===== src/rtl/writeback_arbiter_if.sv =====
// Bundle of the ALU, FPU, register-file and decode-query signals around writeback_arbiter.
// Optional q_data is present only when WB_FORWARD_EN is defined.
interface writeback_arbiter_if #(
    parameter int DATA_W = 32,
    parameter int ADDR_W = 6
);
    // Handshakes: the ALU result is taken at a posedge when alu_valid=1 and wb_stall=0;
    // otherwise the ALU keeps presenting it. An FPU result transfers at a posedge when
    // fpu_valid=1 and fpu_ready=1; the FPU holds it stable until then.
    logic              alu_valid;
    logic [ADDR_W-1:0] alu_reg;
    logic              alu_float;
    logic [DATA_W-1:0] alu_data;
    logic              wb_stall;
    logic              fpu_valid;
    logic              fpu_ready;
    logic [ADDR_W-1:0] fpu_reg;
    logic              fpu_float;
    logic [DATA_W-1:0] fpu_data;
    logic [ADDR_W-1:0] writeReg;
    logic [DATA_W-1:0] writeData;
    logic              regWrite;
    logic              float;
    logic [ADDR_W-1:0] q_reg;
    logic              q_float;
    logic              q_pending;
`ifdef WB_FORWARD_EN
    logic [DATA_W-1:0] q_data;
`endif

    modport slave (
        input  alu_valid, alu_reg, alu_float, alu_data,
        input  fpu_valid, fpu_reg, fpu_float, fpu_data,
        input  q_reg, q_float,
        output wb_stall, fpu_ready, writeReg, writeData, regWrite, float,
`ifdef WB_FORWARD_EN
        output q_data,
`endif
        output q_pending
    );

    modport master (
        output alu_valid, alu_reg, alu_float, alu_data,
        output fpu_valid, fpu_reg, fpu_float, fpu_data,
        output q_reg, q_float,
        input  wb_stall, fpu_ready, writeReg, writeData, regWrite, float,
`ifdef WB_FORWARD_EN
        input  q_data,
`endif
        input  q_pending
    );
endinterface


===== src/rtl/writeback_arbiter.sv =====
// Writeback arbiter: merges ALU results and FIFO-buffered FPU results into one register-file write
// per cycle, with starvation relief for the FIFO. Define WB_FORWARD_EN to add q_data forwarding.
module writeback_arbiter #(
    parameter int DATA_W     = 32,
    parameter int ADDR_W     = 6,
    parameter int FIFO_DEPTH = 4,
    parameter int STARVE_MAX = 3
) (
    input logic              clk,
    input logic              rst_n,
    writeback_arbiter_if.slave wb
);
    localparam int PTR_W = $clog2(FIFO_DEPTH);
    localparam int CNT_W = PTR_W + 1;
    localparam int ST_W  = $clog2(STARVE_MAX + 1);

    typedef struct packed {
        logic              flt;
        logic [ADDR_W-1:0] idx;
        logic [DATA_W-1:0] data;
    } entry_t;

    entry_t            fifo_q [FIFO_DEPTH];
    logic [PTR_W-1:0]  wr_ptr_q, wr_ptr_d, rd_ptr_q, rd_ptr_d;
    logic [CNT_W-1:0]  count_q, count_d;
    logic [ST_W-1:0]   starve_q, starve_d;
    logic              stall_q, stall_d;
    entry_t            out_q, out_d;
    logic              we_q, we_d;
    logic              push, pop, fifo_empty;
    logic [PTR_W-1:0]  slot;
    logic              pending;
`ifdef WB_FORWARD_EN
    logic [DATA_W-1:0] fwd;
`endif

    assign fifo_empty = (count_q == '0);
    // Ready is a pure function of the registered count, so a full FIFO refuses even in a pop cycle.
    assign wb.fpu_ready = (count_q < CNT_W'(FIFO_DEPTH));
    assign push = wb.fpu_valid && wb.fpu_ready;

    always_comb begin
        pop      = 1'b0;
        stall_d  = 1'b0;
        starve_d = starve_q;
        out_d    = out_q;
        we_d     = 1'b0;
        if (wb.alu_valid && !stall_q) begin
            out_d = {wb.alu_float, wb.alu_reg, wb.alu_data};
            we_d  = 1'b1;
            if (fifo_empty) begin
                starve_d = '0;
            end else if (starve_q == ST_W'(STARVE_MAX - 1)) begin
                stall_d = 1'b1;
            end else begin
                starve_d = starve_q + 1'b1;
            end
        end else if (!fifo_empty) begin
            out_d    = fifo_q[rd_ptr_q];
            we_d     = 1'b1;
            pop      = 1'b1;
            starve_d = '0;
        end
        // Integer r0 is hardwired: the slot is consumed but nothing is written.
        if (!out_d.flt && out_d.idx == '0) begin
            we_d = 1'b0;
        end
        count_d  = count_q + CNT_W'(push) - CNT_W'(pop);
        wr_ptr_d = wr_ptr_q + PTR_W'(push);
        rd_ptr_d = rd_ptr_q + PTR_W'(pop);
    end

    always_ff @(posedge clk or negedge rst_n) begin
        if (!rst_n) begin
            wr_ptr_q <= '0;
            rd_ptr_q <= '0;
            count_q  <= '0;
            starve_q <= '0;
            stall_q  <= 1'b0;
            out_q    <= '0;
            we_q     <= 1'b0;
        end else begin
            wr_ptr_q <= wr_ptr_d;
            rd_ptr_q <= rd_ptr_d;
            count_q  <= count_d;
            starve_q <= starve_d;
            stall_q  <= stall_d;
            out_q    <= out_d;
            we_q     <= we_d;
        end
    end

    // Storage needs no reset; entries are only meaningful below count_q.
    always_ff @(posedge clk) begin
        if (push) begin
            fifo_q[wr_ptr_q] <= {wb.fpu_float, wb.fpu_reg, wb.fpu_data};
        end
    end

    // Walk head to tail so the youngest FIFO match wins, then let the output register override.
    always_comb begin
        pending = 1'b0;
        slot    = '0;
`ifdef WB_FORWARD_EN
        fwd     = '0;
`endif
        for (int k = 0; k < FIFO_DEPTH; k++) begin
            slot = rd_ptr_q + PTR_W'(k);
            if (CNT_W'(k) < count_q && fifo_q[slot].idx == wb.q_reg && fifo_q[slot].flt == wb.q_float) begin
                pending = 1'b1;
`ifdef WB_FORWARD_EN
                fwd     = fifo_q[slot].data;
`endif
            end
        end
        if (we_q && out_q.idx == wb.q_reg && out_q.flt == wb.q_float) begin
            pending = 1'b1;
`ifdef WB_FORWARD_EN
            fwd     = out_q.data;
`endif
        end
    end

    assign wb.q_pending = pending;
`ifdef WB_FORWARD_EN
    assign wb.q_data    = fwd;
`endif
    assign wb.writeReg  = out_q.idx;
    assign wb.writeData = out_q.data;
    assign wb.float     = out_q.flt;
    assign wb.regWrite  = we_q;
    assign wb.wb_stall  = stall_q;
endmodule


===== src/flat_wrapper.sv =====
// flat-port wrapper written by rule: the top's interface ports become plain ports
module writeback_arbiter_flat 
#(
    parameter int DATA_W     = 32,
    parameter int ADDR_W     = 6,
    parameter int FIFO_DEPTH = 4,
    parameter int STARVE_MAX = 3
)
  (clk, rst_n, wb_alu_valid, wb_alu_reg, wb_alu_float, wb_alu_data, wb_fpu_valid, wb_fpu_reg, wb_fpu_float, wb_fpu_data, wb_q_reg, wb_q_float, wb_wb_stall, wb_fpu_ready, wb_writeReg, wb_writeData, wb_regWrite, wb_float, wb_q_pending);
  writeback_arbiter_if #(.DATA_W(DATA_W), .ADDR_W(ADDR_W)) wb_i ();
  input logic clk;
  input logic rst_n;
  input wire logic [$bits(wb_i.alu_valid)-1:0] wb_alu_valid;
  input wire logic [$bits(wb_i.alu_reg)-1:0] wb_alu_reg;
  input wire logic [$bits(wb_i.alu_float)-1:0] wb_alu_float;
  input wire logic [$bits(wb_i.alu_data)-1:0] wb_alu_data;
  input wire logic [$bits(wb_i.fpu_valid)-1:0] wb_fpu_valid;
  input wire logic [$bits(wb_i.fpu_reg)-1:0] wb_fpu_reg;
  input wire logic [$bits(wb_i.fpu_float)-1:0] wb_fpu_float;
  input wire logic [$bits(wb_i.fpu_data)-1:0] wb_fpu_data;
  input wire logic [$bits(wb_i.q_reg)-1:0] wb_q_reg;
  input wire logic [$bits(wb_i.q_float)-1:0] wb_q_float;
  output wire logic [$bits(wb_i.wb_stall)-1:0] wb_wb_stall;
  output wire logic [$bits(wb_i.fpu_ready)-1:0] wb_fpu_ready;
  output wire logic [$bits(wb_i.writeReg)-1:0] wb_writeReg;
  output wire logic [$bits(wb_i.writeData)-1:0] wb_writeData;
  output wire logic [$bits(wb_i.regWrite)-1:0] wb_regWrite;
  output wire logic [$bits(wb_i.float)-1:0] wb_float;
  output wire logic [$bits(wb_i.q_pending)-1:0] wb_q_pending;
  assign wb_i.alu_valid = wb_alu_valid;
  assign wb_i.alu_reg = wb_alu_reg;
  assign wb_i.alu_float = wb_alu_float;
  assign wb_i.alu_data = wb_alu_data;
  assign wb_i.fpu_valid = wb_fpu_valid;
  assign wb_i.fpu_reg = wb_fpu_reg;
  assign wb_i.fpu_float = wb_fpu_float;
  assign wb_i.fpu_data = wb_fpu_data;
  assign wb_i.q_reg = wb_q_reg;
  assign wb_i.q_float = wb_q_float;
  assign wb_wb_stall = wb_i.wb_stall;
  assign wb_fpu_ready = wb_i.fpu_ready;
  assign wb_writeReg = wb_i.writeReg;
  assign wb_writeData = wb_i.writeData;
  assign wb_regWrite = wb_i.regWrite;
  assign wb_float = wb_i.float;
  assign wb_q_pending = wb_i.q_pending;
  writeback_arbiter #(.DATA_W(DATA_W), .ADDR_W(ADDR_W), .FIFO_DEPTH(FIFO_DEPTH), .STARVE_MAX(STARVE_MAX)) u_core (.clk(clk), .rst_n(rst_n), .wb(wb_i));
endmodule

===== config.mk =====
export PLATFORM = asap7
export DESIGN_NAME = writeback_arbiter_flat
export DESIGN_NICKNAME = d
export VERILOG_FILES = /design/src/rtl/writeback_arbiter_if.sv /design/src/rtl/writeback_arbiter.sv /design/src/flat_wrapper.sv
export SDC_FILE = /design/constraint.sdc
export NUM_CORES = 1
export LEC_CHECK = 0
export BUFFER_PORTS_ARGS = -buffer_cell BUFx2_ASAP7_75t_R
export CORE_MARGIN = 1
export CORE_UTILIZATION = 64
export CORNER = TC
export CTS_CLUSTER_SIZE = 24
export DETAILED_ROUTE_END_ITERATION = 8
export PLACE_DENSITY_LB_ADDON = 0.15
export SYNTH_ARGS = -nofsm -noshare
export SYNTH_HDL_FRONTEND = slang
export SYNTH_SLANG_ARGS = --single-unit

===== constraint.sdc =====
# times in ps, capacitances in fF
create_clock -name clk -period 825 [get_ports clk]
set_clock_uncertainty 10 [all_clocks]
set_input_delay 206.25 -clock clk [delete_from_list [all_inputs] [get_ports clk]]
set_output_delay 206.25 -clock clk [all_outputs]
set_load 0.5 [all_outputs]

# == Word-level counts from Yosys, hierarchy flattened ==
# Memory sizes are Yosys's and may differ from the RTL's.
# Index checks and enable logic that the tools add are counted.
# word_totals
regBits,50
ram_bits,156
input_bits,89
wordCells,74
memories,1
# classes
add_sub_neg,8
n_lt_le_gt_ge,5
n_eq_ne,13
muxes,20
reduce_logical,18
# mem_list
memory,depth,width,read_ports,rd_ports_with_merged_regs,write_ports,line,text
u_core.fifo_q,4,39,4,0,1,writeback_arbiter.sv:23,entry_t fifo_q [FIFO_DEPTH];
# op_table
op,n
39-bit 2-to-1 mux,2
6-bit == test,5
1-bit 2-to-1 mux,14
1-bit logical AND,13
2-bit 2-to-1 mux,4
6-bit logical NOT,1
"1-bit by 3-bit < comparator with 1-bit output, first input constant",2
"2-bit by 3-bit < comparator with 1-bit output, first input constant",2
1-bit == test,5
2-bit by 1-bit adder with 2-bit output,2
"2-bit by 1-bit adder with 2-bit output, second input constant",2
"2-bit adder, second input constant",2
3-bit by 1-bit adder with 3-bit output,1
3-bit logical NOT,1
"3-bit < comparator, second input constant",1
"3-bit by 2-bit inequality test with 1-bit output, second input constant",1
3-bit by 1-bit subtractor with 3-bit output,1
"2-bit == test, second input constant",1
1-bit logical NOT,2
"2-bit inequality test, second input constant",1
2-bit AND reduction,1

# == Depth between registers and ports, before layout ==
# Gate-level depths: netlist of run 1.
# An unclocked memory read counts as a cell.
# depth
depth_word,9
depth_mapped,10

# == Worst setup path after synthesis of run 1 ==
# Ideal clock, no wire load.
# synth_path
kind,in2out
from,input wb_q_float
to,output wb_q_pending
t_arrival_ps,388.8
required_ps,608.8
path_slack_ps,219.9
path_stages,6
n_path_buf,1
path_cell_list,BUFx2 -> XNOR2x1 -> OA211x2 -> OA211x2 -> AO32x1 -> OR4x1
# synth_via
elab_chain_cells,7
# synth_rtl
item,line,text
from (decl),flat_wrapper.sv:22,input wire logic [$bits(wb_i.q_float)-1:0] wb_q_float;
1-bit == test,writeback_arbiter.sv:109,if (CNT_W'(k) < count_q && fifo_q[slot].idx == wb.q_reg && fifo_q[slot].flt == wb.q_float) begin
1-bit logical AND,writeback_arbiter.sv:109,
1-bit 2-to-1 mux (4 in series),writeback_arbiter.sv:109,
1-bit 2-to-1 mux *,writeback_arbiter.sv:116,if (we_q && out_q.idx == wb.q_reg && out_q.flt == wb.q_float) begin
to (decl),flat_wrapper.sv:29,output wire logic [$bits(wb_i.q_pending)-1:0] wb_q_pending;
# Every way passes the cells marked *; elsewhere a longest branch is shown, timed or not.

# == Worst setup path after layout of run 1 ==
# layout_path
from,register u_core.rd_ptr_q[1]
to,output wb_q_pending
# layout_via
elab_chain_cells,9
# layout_rtl
item,line,text
from (decl),writeback_arbiter.sv:24,"logic [PTR_W-1:0] wr_ptr_q, wr_ptr_d, rd_ptr_q, rd_ptr_d;"
from (signal assigned),writeback_arbiter.sv:84,rd_ptr_q <= rd_ptr_d;
2-bit by 1-bit adder with 2-bit output / memory read 4 x 39 bit (equally long branches),-,
memory read 4 x 39 bit *,-,
6-bit == test / 1-bit logical AND (equally long branches),writeback_arbiter.sv:109,
1-bit logical AND,writeback_arbiter.sv:109,
1-bit logical AND / 1-bit 2-to-1 mux (equally long branches),writeback_arbiter.sv:109,
1-bit 2-to-1 mux (2 in series),writeback_arbiter.sv:109,
1-bit 2-to-1 mux *,writeback_arbiter.sv:109,
1-bit 2-to-1 mux *,writeback_arbiter.sv:116,
# Marks and branches as above.

==> metrics.cfg, run 1 <==
[synthesis]
syn_area_per_cell_um2=0.128
yosysUniqueCellTypes=31
synth_comb_area_leader=compound AO/OA/AOI/OAI gates
yosysMostFrequentCell=AO21x1
yosysWarnings=1
synth-main-ff-cell=DFFHQNx1
ys_async_sr_fraction=0.243
ys_seq_area_frac=0.425
synthSimpleGateAreaFrac=0.195
yosysTopAreaCell=DFFHQNx1
synth_cells=1190
synth_compound_area_frac=0.246
synth_top_area_share=0.300
ys_ff_latch=206
synth_common_cells=AO21x1, DFFHQNx1, NOR2x1
synth_fa_ha_area_frac=0.00221
synth_area_leaders=DFFHQNx1, AO21x1, DFFASRHQNx1
syn_area_um2=152
synth_xor_area_frac=0.0447

[global_routing]
grt_max_degree=137
grt_overflow=0
track_usage=0.110
grt_first_pass_wirelength_um=4440
grt_pass1_vias=9388

[sta]
worst_pin_slew_ps=259
max_freq_ghz=1.36
hold_viol=0
setup_violations=0
slew_headroom=0.191
final_max_slew_viol_count=0
period_needed_ps=736
min_period_over_period=0.892
fin_setup_tns_ps=0
rsz0062_at_grt=no

[setup_path]
ff2ff_setup_slack_ps=410
cp-end-kind=output port
crit_fanout=136
critPathRequiredTime_ps=609
cp.arrival_ps=519
r2r_cells=6
rr_startpoint=u_core.count_q[2]$_DFF_PN0_
cp_cell_sequence=BUFx6f, INVx4, AOI21x1, XNOR2x2, AND3x1, OA211x2, AO32x1, OR4x1, BUFx2
critPathKind=reg -> out
cpPeakStageDelay_ps=68
worstSetupStartpointType=register
r2r_end=u_core.fifo_q[1][12]$_DFFE_PP_
cp_slowest_cell=BUFx6f

[min_path]
hold_path.class=reg -> reg
min_to=u_core.fifo_q[0][17]$_DFFE_PP_
hold_depth=2
hp-start=u_core.fifo_q[0][17]$_DFFE_PP_

[power]
powerDensity_nw_per_um2=11100
irDropWorstVdd_uv=4130
p_leak_nw=124
p_total_mw=1.85

[drt]
viasPerCell=7.13
dr.pass1.iters=4
wire_per_inst_um=1.94
via_count=10330
drt_iter0_drc=213
ant_nets=0
drc=0
totalWireLength_um=2810

[cts]
postCtsResizedCells=0
cts.reportedPaths.clkPinSlew_ps=15
cts_buffers=25
clock_latency_ps=100
cts_hold_buf=0
cts_tree=built
cts.sinks=206
cts-root-buf=BUFx4
htree_levels=1
cts_buffer_depth=3
cts_setup_buffers=0

[cells_and_area]
antenna_cells=0
fin_cells=1448
final_util=0.721
drive_gt1_frac=0.304
area_delta_synth_final_pct=10.2
final_net_count=1407

[outcome]
status=finished, final reports clean

[die]
dieWidth_um=17.4
row_count=56
core_um2=232
dieHeight_um=17.4
io_pins=132
start_util=0.654
dieArea_um2=303

[place]
place_congestion=0.563
dp_hpwl_um=1850
dpl.cell_count=1402
portBuffers=131

[job]
maxCapViolCount=0

[layout by cell type, fill, tap and decap left out, types with 2 or more instances in the layout]
cell / count
DFFASRHQNx1: 50
OA21x2: 21
AO32x1: 4
XNOR2x2: 29
DFFHQNx1: 156
BUFx3: 10
NOR2x1: 153
OR3x1: 42
AND4x1: 8
AND5x1: 3
AO21x1: 218
BUFx4: 3
OR4x1: 2
XOR2x2: 10
XNOR2x1: 3
INVx1: 131
OA211x2: 117
AND3x1: 8
INVx6: 2
OR2x2: 4
BUFx8: 23
BUFx6f: 3
AND2x2: 31
BUFx4f: 4
TIEHIx1: 50
AOI21x1: 15
NAND2x1: 85
BUFx2: 143
[registers in the layout (all words and copies together), names as in the netlist]
name                 cells
u_core.count_q           3
u_core.fifo_q          156
u_core.rd_ptr_q          2
u_core.starve_q          2
u_core.wb.float          1
u_core.wb.regWrite       1
u_core.wb.wb_stall       1
u_core.wb.writeData     32
u_core.wb.writeReg       6
u_core.wr_ptr_q          2
[per-stage QoR]
step	hold WS, ps	instance area, um^2	setup slack, ps
finish	59.0	167	89.3
global route	61.9	167	66.0
CTS	59.0	167	75.2
detailed placement	58.7	161	181
global placement	58.1	161	186
floorplan	55.8	154	220
[power by group]
group | total [mW] | leakage [nW] | switching, mW | internal [mW]
sequential | 0.682 | 44.7 | 0.114 | 0.568
clock | 0.247 | 8.54 | 0.105 | 0.142
combinational | 0.923 | 70.9 | 0.404 | 0.519
total | 1.85 | 124 | 0.623 | 1.23
[area by class of cell]
class | count | area [um^2]
sequential | 206 | 64.4
clock buffer | 44 | 6.31
fill | 1260 | 64.6
tap | 112 | 3.27
inverter | 133 | 5.88
clock inverter | 2 | 0.233
multi-input combinational | 757 | 74.1
tie | 50 | 2.19
timing repair buffer | 144 | 10.9
[routing by layer]
metal,wire length [um],up-vias,global-route usage
M3,1260,562,0.208
M1,-,4142,-
M5,114,2,0.0293
M7,0,-,0
M2,1130,5525,0.273
M4,297,99,0.0280
M6,0,0,0
[worst max path at each step]
stage                   end                          from  depth (start not counted)
6_report       wb_q_pending  u_core.rd_ptr_q[1]$_DFF_PN0_                          9
4_1_cts        wb_q_pending  u_core.rd_ptr_q[1]$_DFF_PN0_                          9
2_1_floorplan  wb_q_pending                    wb_q_float                          6
5_1_grt        wb_q_pending  u_core.rd_ptr_q[1]$_DFF_PN0_                          9
3_3_place_gp   wb_q_pending  u_core.rd_ptr_q[1]$_DFF_PN0_                          9
3_5_place_dp   wb_q_pending  u_core.rd_ptr_q[1]$_DFF_PN0_                          9
[logic make-up (layout without fill, tap and decap cells)]
kind of cell	Yosys count	count (layout)
AO/OA/AOI/OAI	377	377
XOR/XNOR	42	42
adder cells (fa/ha/maj)	2	2
buffers and inverters	226	323
flip-flops	206	206
other	1	50
AND/OR/NAND/NOR	336	336
[critical path: cells and delay by family (launching register included)]
kind	cells	cell delay, ps
xor gates and xnor gates	1	40
buffers and inverters	3	150
AOI/OAI and AO/OA	3	93
and+or+nand+nor	2	56
DFF	1	63
No activity file was read; power rests on OpenSTA's default activity.
==> run 2: changes to the inputs <==
--- a/config.mk
+++ b/config.mk
@@ -11,6 +11,7 @@
 export CORNER = TC
 export CTS_CLUSTER_SIZE = 24
 export DETAILED_ROUTE_END_ITERATION = 8
+export MAX_ROUTING_LAYER = M5
 export PLACE_DENSITY_LB_ADDON = 0.15
 export SYNTH_ARGS = -nofsm -noshare
 export SYNTH_HDL_FRONTEND = slang
==> run 2 against run 1 <==
The run now ends with max-slew violations unresolved. Combinational power up 0.7%. Register-to-register slack worse by 38 ps. Sequential share of layout area about the same. Total power up 0.32%. Largest cell class unchanged. Routed wire length up 0.57%. Cell count unchanged. Worst hold slack worse by 0.86 ps. Maximum frequency down 0.90%.
==> metrics.cfg, run 2 (synthesized netlist as in run 1, its figures left out) <==
[setup_path]
cp-end-kind=output port  ; unchanged
crit_buf_inv=2  ; was 3
critPathRequiredTime_ps=609  ; about the same
critPathKind=reg -> out  ; unchanged
cp_cell_sequence=BUFx6f, AND2x2, AOI21x1, AO21x1, XNOR2x2, OA211x2, AND4x1, OR4x1, BUFx2  ; was BUFx6f, INVx4, AOI21x1, XNOR2x2, AND3x1, OA211x2, AO32x1, OR4x1, BUFx2
cp_slowest_cell=DFFASRHQNx1  ; was BUFx6f
crit_fanout=136  ; unchanged
cpPeakStageDelay_ps=66  ; was 68 ps
critPathTopFamily=simple AND/OR/NAND/NOR gates  ; was buffers and inverters
rr_startpoint=u_core.rd_ptr_q[1]$_DFF_PN0_  ; was u_core.count_q[2]$_DFF_PN0_
critPathLaunch=u_core.rd_ptr_q[1]$_DFF_PN0_  ; unchanged
cp.arrival_ps=526  ; was 519 ps
worstSetupStartpointType=register  ; unchanged

[job]
maxCapViolCount=0  ; unchanged

[cells_and_area]
layout_commonest_cell=AO21x1  ; unchanged
layout_common_cells=AO21x1, DFFHQNx1, NOR2x1  ; unchanged
antenna_cells=0  ; unchanged
seqCellArea_um2=64.4  ; unchanged
multi_input_area_um2=74.1  ; unchanged
area_delta_synth_final_pct=10.2  ; about the same
num-fill-cells=1264  ; was 1260
drive_gt1_frac=0.304  ; unchanged
largest_reg_flops=156  ; unchanged
largest_register=u_core.fifo_q  ; unchanged
final_net_count=1407  ; unchanged

[outcome]
status=finished with violations  ; was finished, final reports clean
violations=max-slew violations

[cts]
cts_hold_buf=0  ; unchanged
cts_buffer_depth=3  ; unchanged
cts-root-buf=BUFx4  ; unchanged
clock_latency_ps=100  ; about the same
cts_setup_buffers=0  ; unchanged
htree_levels=1  ; unchanged
cts_buffers=25  ; unchanged
cts.sinks=206  ; unchanged
cts_tree=built  ; unchanged
postCtsResizedCells=0  ; unchanged
cts.reportedPaths.clkPinSlew_ps=16  ; was 15 ps

[sta]
hold_viol=0  ; unchanged
min_period_over_period=0.900  ; was 0.892
setup_violations=0  ; unchanged
holdWs_ps=58.1  ; was 59.0 ps
fin_setup_tns_ps=0  ; unchanged
period_needed_ps=742  ; was 736 ps
final_max_slew_viol_count=88  ; was 0
rsz0062_at_grt=no  ; unchanged
worst_pin_slew_ps=436  ; was 259 ps
max_freq_ghz=1.35  ; was 1.36 GHz
slew_headroom=-0.363  ; was 0.191

[die]
start_util=0.654  ; unchanged
dieWidth_um=17.4  ; unchanged
dieArea_um2=303  ; unchanged
core_um2=232  ; unchanged
dieHeight_um=17.4  ; unchanged
row_count=56  ; unchanged
io_pins=132  ; unchanged

[global_routing]
grt_pass1_vias=9363  ; was 9388
grt_first_pass_wirelength_um=4520  ; was 4440 um
track_usage=0.145  ; was 0.110
grt_overflow=0  ; unchanged
grt_max_degree=137  ; unchanged

[drt]
m4_length_um=298  ; was 297 um
via_count=10325  ; was 10330
drt_iter0_drc=230  ; was 213
totalWireLength_um=2820  ; was 2810 um
ant_nets=0  ; unchanged
dr.pass1.iters=4  ; unchanged
wl_m2_um=1140  ; was 1130 um
drc=0  ; unchanged
wl_m3_um=1270  ; was 1260 um
wire_per_inst_um=1.95  ; was 1.94 um
viasPerCell=7.13  ; about the same

[place]
portBuffers=131  ; unchanged
dp_hpwl_um=1860  ; was 1850 um
place_congestion=0.618  ; was 0.563

[power]
p_total_mw=1.86  ; was 1.85 mW
irDropWorstVdd_uv=4090  ; was 4130 uV
p_leak_nw=124  ; unchanged
powerDensity_nw_per_um2=11100  ; about the same

[min_path]
hp-start=u_core.fifo_q[0][17]$_DFFE_PP_  ; unchanged
hold_path.class=reg -> reg  ; unchanged

run 2: final cells by class:
class,count,share of cell area
Multi-Input combinational cell,757,0.443
Sequential cell,206,0.385
Timing Repair Buffer,144,0.0649
Clock buffer,44,0.0378
Inverter,133,0.0351
Tap cell,112,0.0195
Tie cell,50,0.0131
Clock inverter,2,0.00139
run 2: per-layer routing:
layer,up-vias,track usage,part of all wire
M1,4142,-,-
M2,5528,0.283,0.40
M3,549,0.209,0.45
M4,106,0.0274,0.11
M5,0,0.0267,0.038
M6,0,-,0
M7,-,-,0
run 2: per-stage QoR:
step / setup slack [ps] / util / instance area (um^2) / cells
2_1_floorplan: 220 / - / 154 / 1239
3_3_place_gp: 186 / 0.693 / 161 / 1402
3_5_place_dp: 180 / 0.693 / 161 / 1402
4_1_cts: 74.6 / 0.722 / 167 / 1448
5_1_grt: 79.6 / 0.722 / 167 / 1448
6_report: 82.6 / 0.722 / 167 / 1448
run 2: final timing paths:
| path | slack (ps) | cells past startpoint | end |
|---|---|---|---|
| max | 83 | 9 | wb_q_pending |
| min | 58 | 2 | u_core.fifo_q[0][17]$_DFFE_PP_ |
| max reg2reg | 372 | 5 | u_core.wb.writeData[12]$_DFFE_PN0P_ |
| min reg2reg | 58 | 2 | u_core.fifo_q[0][17]$_DFFE_PP_ |
| max in group asynchronous | 623 | 2 | u_core.wb.writeReg[5]$_DFF_PN0_ |
| min in group asynchronous | 135 | 2 | u_core.wb.writeData[30]$_DFFE_PN0P_ |
run 2: power by group:
group | internal, mW | switching [mW]
Sequential | 0.568 | 0.114
Clock | 0.142 | 0.105
Combinational | 0.524 | 0.405
Total | 1.23 | 0.624
run 2: tightest hold or removal path: stages (launching register included):
cell      delay, ps
DFFHQNx1         49
INVx1            10
OA21x2           23
==> run 3: changes to the inputs <==
--- a/config.mk
+++ b/config.mk
@@ -7,7 +7,7 @@
 export LEC_CHECK = 0
 export BUFFER_PORTS_ARGS = -buffer_cell BUFx2_ASAP7_75t_R
 export CORE_MARGIN = 1
-export CORE_UTILIZATION = 64
+export CORE_UTILIZATION = 50
 export CORNER = TC
 export CTS_CLUSTER_SIZE = 24
 export DETAILED_ROUTE_END_ITERATION = 8
==> run 3 against run 2 <==
The flow now finishes without violations. Critical path depth decreased by 1. Flip-flop and latch count is the same. Combinational power shrank 0.5%. Global-route usage is 2.6 points lower. Sequential power about the same. Worst setup slack better by 20 ps. Sequential share of layout area is the same. Total power is 0.90% lower. Cell count up 1.0%. Clock-buffer cell count increased by 2. First-iteration DRC count increased by 23%. Critical path type unchanged.
==> metrics.cfg, run 3 (synthesized netlist as in run 1, its figures left out) <==
[sta]
period_needed_ps=723  ; was 742 ps
final_max_slew_viol_count=0  ; was 88
max_freq_ghz=1.38  ; was 1.35 GHz
rsz0062_at_grt=no  ; unchanged
worst_pin_slew_ps=250  ; was 436 ps
hold_viol=0  ; unchanged
slew_headroom=0.220  ; was -0.363
setup_violations=0  ; unchanged
min_period_over_period=0.876  ; was 0.900
holdWs_ps=57.6  ; was 58.1 ps
fin_setup_tns_ps=0  ; unchanged

[cts]
cts.reportedPaths.clkPinSlew_ps=16  ; about the same
cts_buffer_depth=3  ; unchanged
cts_setup_buffers=0  ; unchanged
cts.sinks=206  ; unchanged
cts-root-buf=BUFx4  ; unchanged
cts_tree=built  ; unchanged
cts_hold_buf=0  ; unchanged
postCtsResizedCells=0  ; unchanged
cts_buffers=26  ; was 25
htree_levels=1  ; unchanged
clock_latency_ps=97  ; was 100 ps

[cells_and_area]
layout_common_cells=AO21x1, DFFHQNx1, NOR2x1  ; unchanged
drive_gt1_frac=0.303  ; was 0.304
largest_register=u_core.fifo_q  ; unchanged
final_net_count=1407  ; unchanged
seqCellArea_um2=64.4  ; unchanged
layout_commonest_cell=AO21x1  ; unchanged
multi_input_area_um2=74.1  ; unchanged
antenna_cells=0  ; unchanged
area_delta_synth_final_pct=10.2  ; unchanged
final_util=0.557  ; was 0.722
largest_reg_flops=156  ; unchanged
num-fill-cells=1707  ; was 1264

[setup_path]
cp.arrival_ps=507  ; was 526 ps
crit_fanout=59  ; was 136
critPathRequiredTime_ps=609  ; about the same
path_common_cell=OA211x2
crit_buf_inv=2  ; unchanged
critPathKind=reg -> out  ; unchanged
cp-end-kind=output port  ; unchanged
cp_slowest_cell=OA211x2  ; was DFFASRHQNx1
cpPeakStageDelay_ps=84  ; was 66 ps
worstSetupStartpointType=register  ; unchanged
cp_cell_sequence=INVx2, OA211x2, AO21x1, XNOR2x1, OA211x2, AO32x1, OR4x1, BUFx2  ; was BUFx6f, AND2x2, AOI21x1, AO21x1, XNOR2x2, OA211x2, AND4x1, OR4x1, BUFx2
critPathTopFamily=compound AO/OA/AOI/OAI gates  ; was simple AND/OR/NAND/NOR gates

[global_routing]
grt_first_pass_wirelength_um=4570  ; was 4520 um
grt_max_degree=97  ; was 137
track_usage=0.119  ; was 0.145
grt_overflow=0  ; unchanged
grt_pass1_vias=9080  ; was 9363

[drt]
via_count=10202  ; was 10325
viasPerCell=6.97  ; was 7.13
dr.pass1.iters=4  ; unchanged
m4_length_um=211  ; was 298 um
wire_per_inst_um=1.99  ; was 1.95 um
drt_iter0_drc=283  ; was 230
drc=0  ; unchanged
ant_nets=0  ; unchanged
wl_m3_um=1270  ; about the same
wl_m2_um=1320  ; was 1140 um
totalWireLength_um=2910  ; was 2820 um

[place]
place_congestion=0.620  ; was 0.618
portBuffers=131  ; unchanged
dp_hpwl_um=1890  ; was 1860 um

[min_path]
hold_path.class=reg -> reg  ; unchanged

[die]
dieArea_um2=377  ; was 303 um^2
start_util=0.505  ; was 0.654
row_count=64  ; was 56
dieHeight_um=19.4  ; was 17.4 um
io_pins=132  ; unchanged
core_um2=300  ; was 232 um^2
dieWidth_um=19.4  ; was 17.4 um

[job]
maxCapViolCount=0  ; unchanged

[outcome]
status=finished, final reports clean  ; was finished with violations

[power]
powerDensity_nw_per_um2=11000  ; was 11100 nW/um^2
p_leak_nw=123  ; was 124 nW
irDropWorstVdd_uv=3880  ; was 4090 uV

run 3: cell types whose count changed in the layout (fill, tap and decap cells not counted):
cell | before | now
BUFx10 | 0 | 1
BUFx2 | 142 | 144
BUFx24 | 1 | 0
BUFx6f | 3 | 2
INVx6 | 2 | 0
run 3: power by group:
part | switching (mW) | internal (mW) | total (mW)
logic | 0.405 | 0.519 | 0.924
clock network | 0.103 | 0.135 | 0.238
registers | 0.111 | 0.568 | 0.679
run 3: path summary, 6_finish.rpt:
check / endpoint / slack [ps] / start / cells past startpoint
worst max-delay path: wb_q_pending / 102 / u_core.rd_ptr_q[0]$_DFF_PN0_ / 8
worst min-delay path: u_core.fifo_q[0][17]$_DFFE_PP_ / 58 / u_core.fifo_q[0][17]$_DFFE_PP_ / 2
worst max register to register: u_core.fifo_q[1][26]$_DFFE_PP_ / 414 / u_core.count_q[2]$_DFF_PN0_ / 6
worst min register to register: u_core.fifo_q[0][17]$_DFFE_PP_ / 58 / u_core.fifo_q[0][17]$_DFFE_PP_ / 2
max in group asynchronous: u_core.wb.writeData[11]$_DFFE_PN0P_ / 604 / rst_n / 1
min in group asynchronous: u_core.wb.writeData[30]$_DFFE_PN0P_ / 148 / rst_n / 1
run 3: stage by stage:
stage	power, mW	cell area [um^2]	instances	setup slack, ps
after floorplan	1.51	154	1239	220
after global placement	1.61	161	1417	191
after detailed placement	1.61	161	1417	190
after CTS	1.85	167	1463	99.9
after global routing	1.91	167	1463	82.2
final	1.84	167	1463	102
run 3: cell type report:
class                      instances  share of cell area
clock buffer                      46              0.0373
inverter                         133              0.0351
multi-input combinational        757               0.443
sequential                       206               0.385
tap                              128              0.0223
tie                               50              0.0131
timing repair buffer             143              0.0641
run 3: metal layers:
metal  track usage  part of all wire  vias to the layer above
M7               -                 0                        -
M6               -                 0                        0
M5          0.0240             0.040                        0
M4          0.0246             0.073                      106
M3           0.164              0.43                      397
M2           0.236              0.45                     5557
M1               -                 -                     4142
run 3: tightest hold or removal path, stage by stage (launching register included):
cell	delay (ps)
DFFHQNx1	48
INVx1	10
OA21x2	23
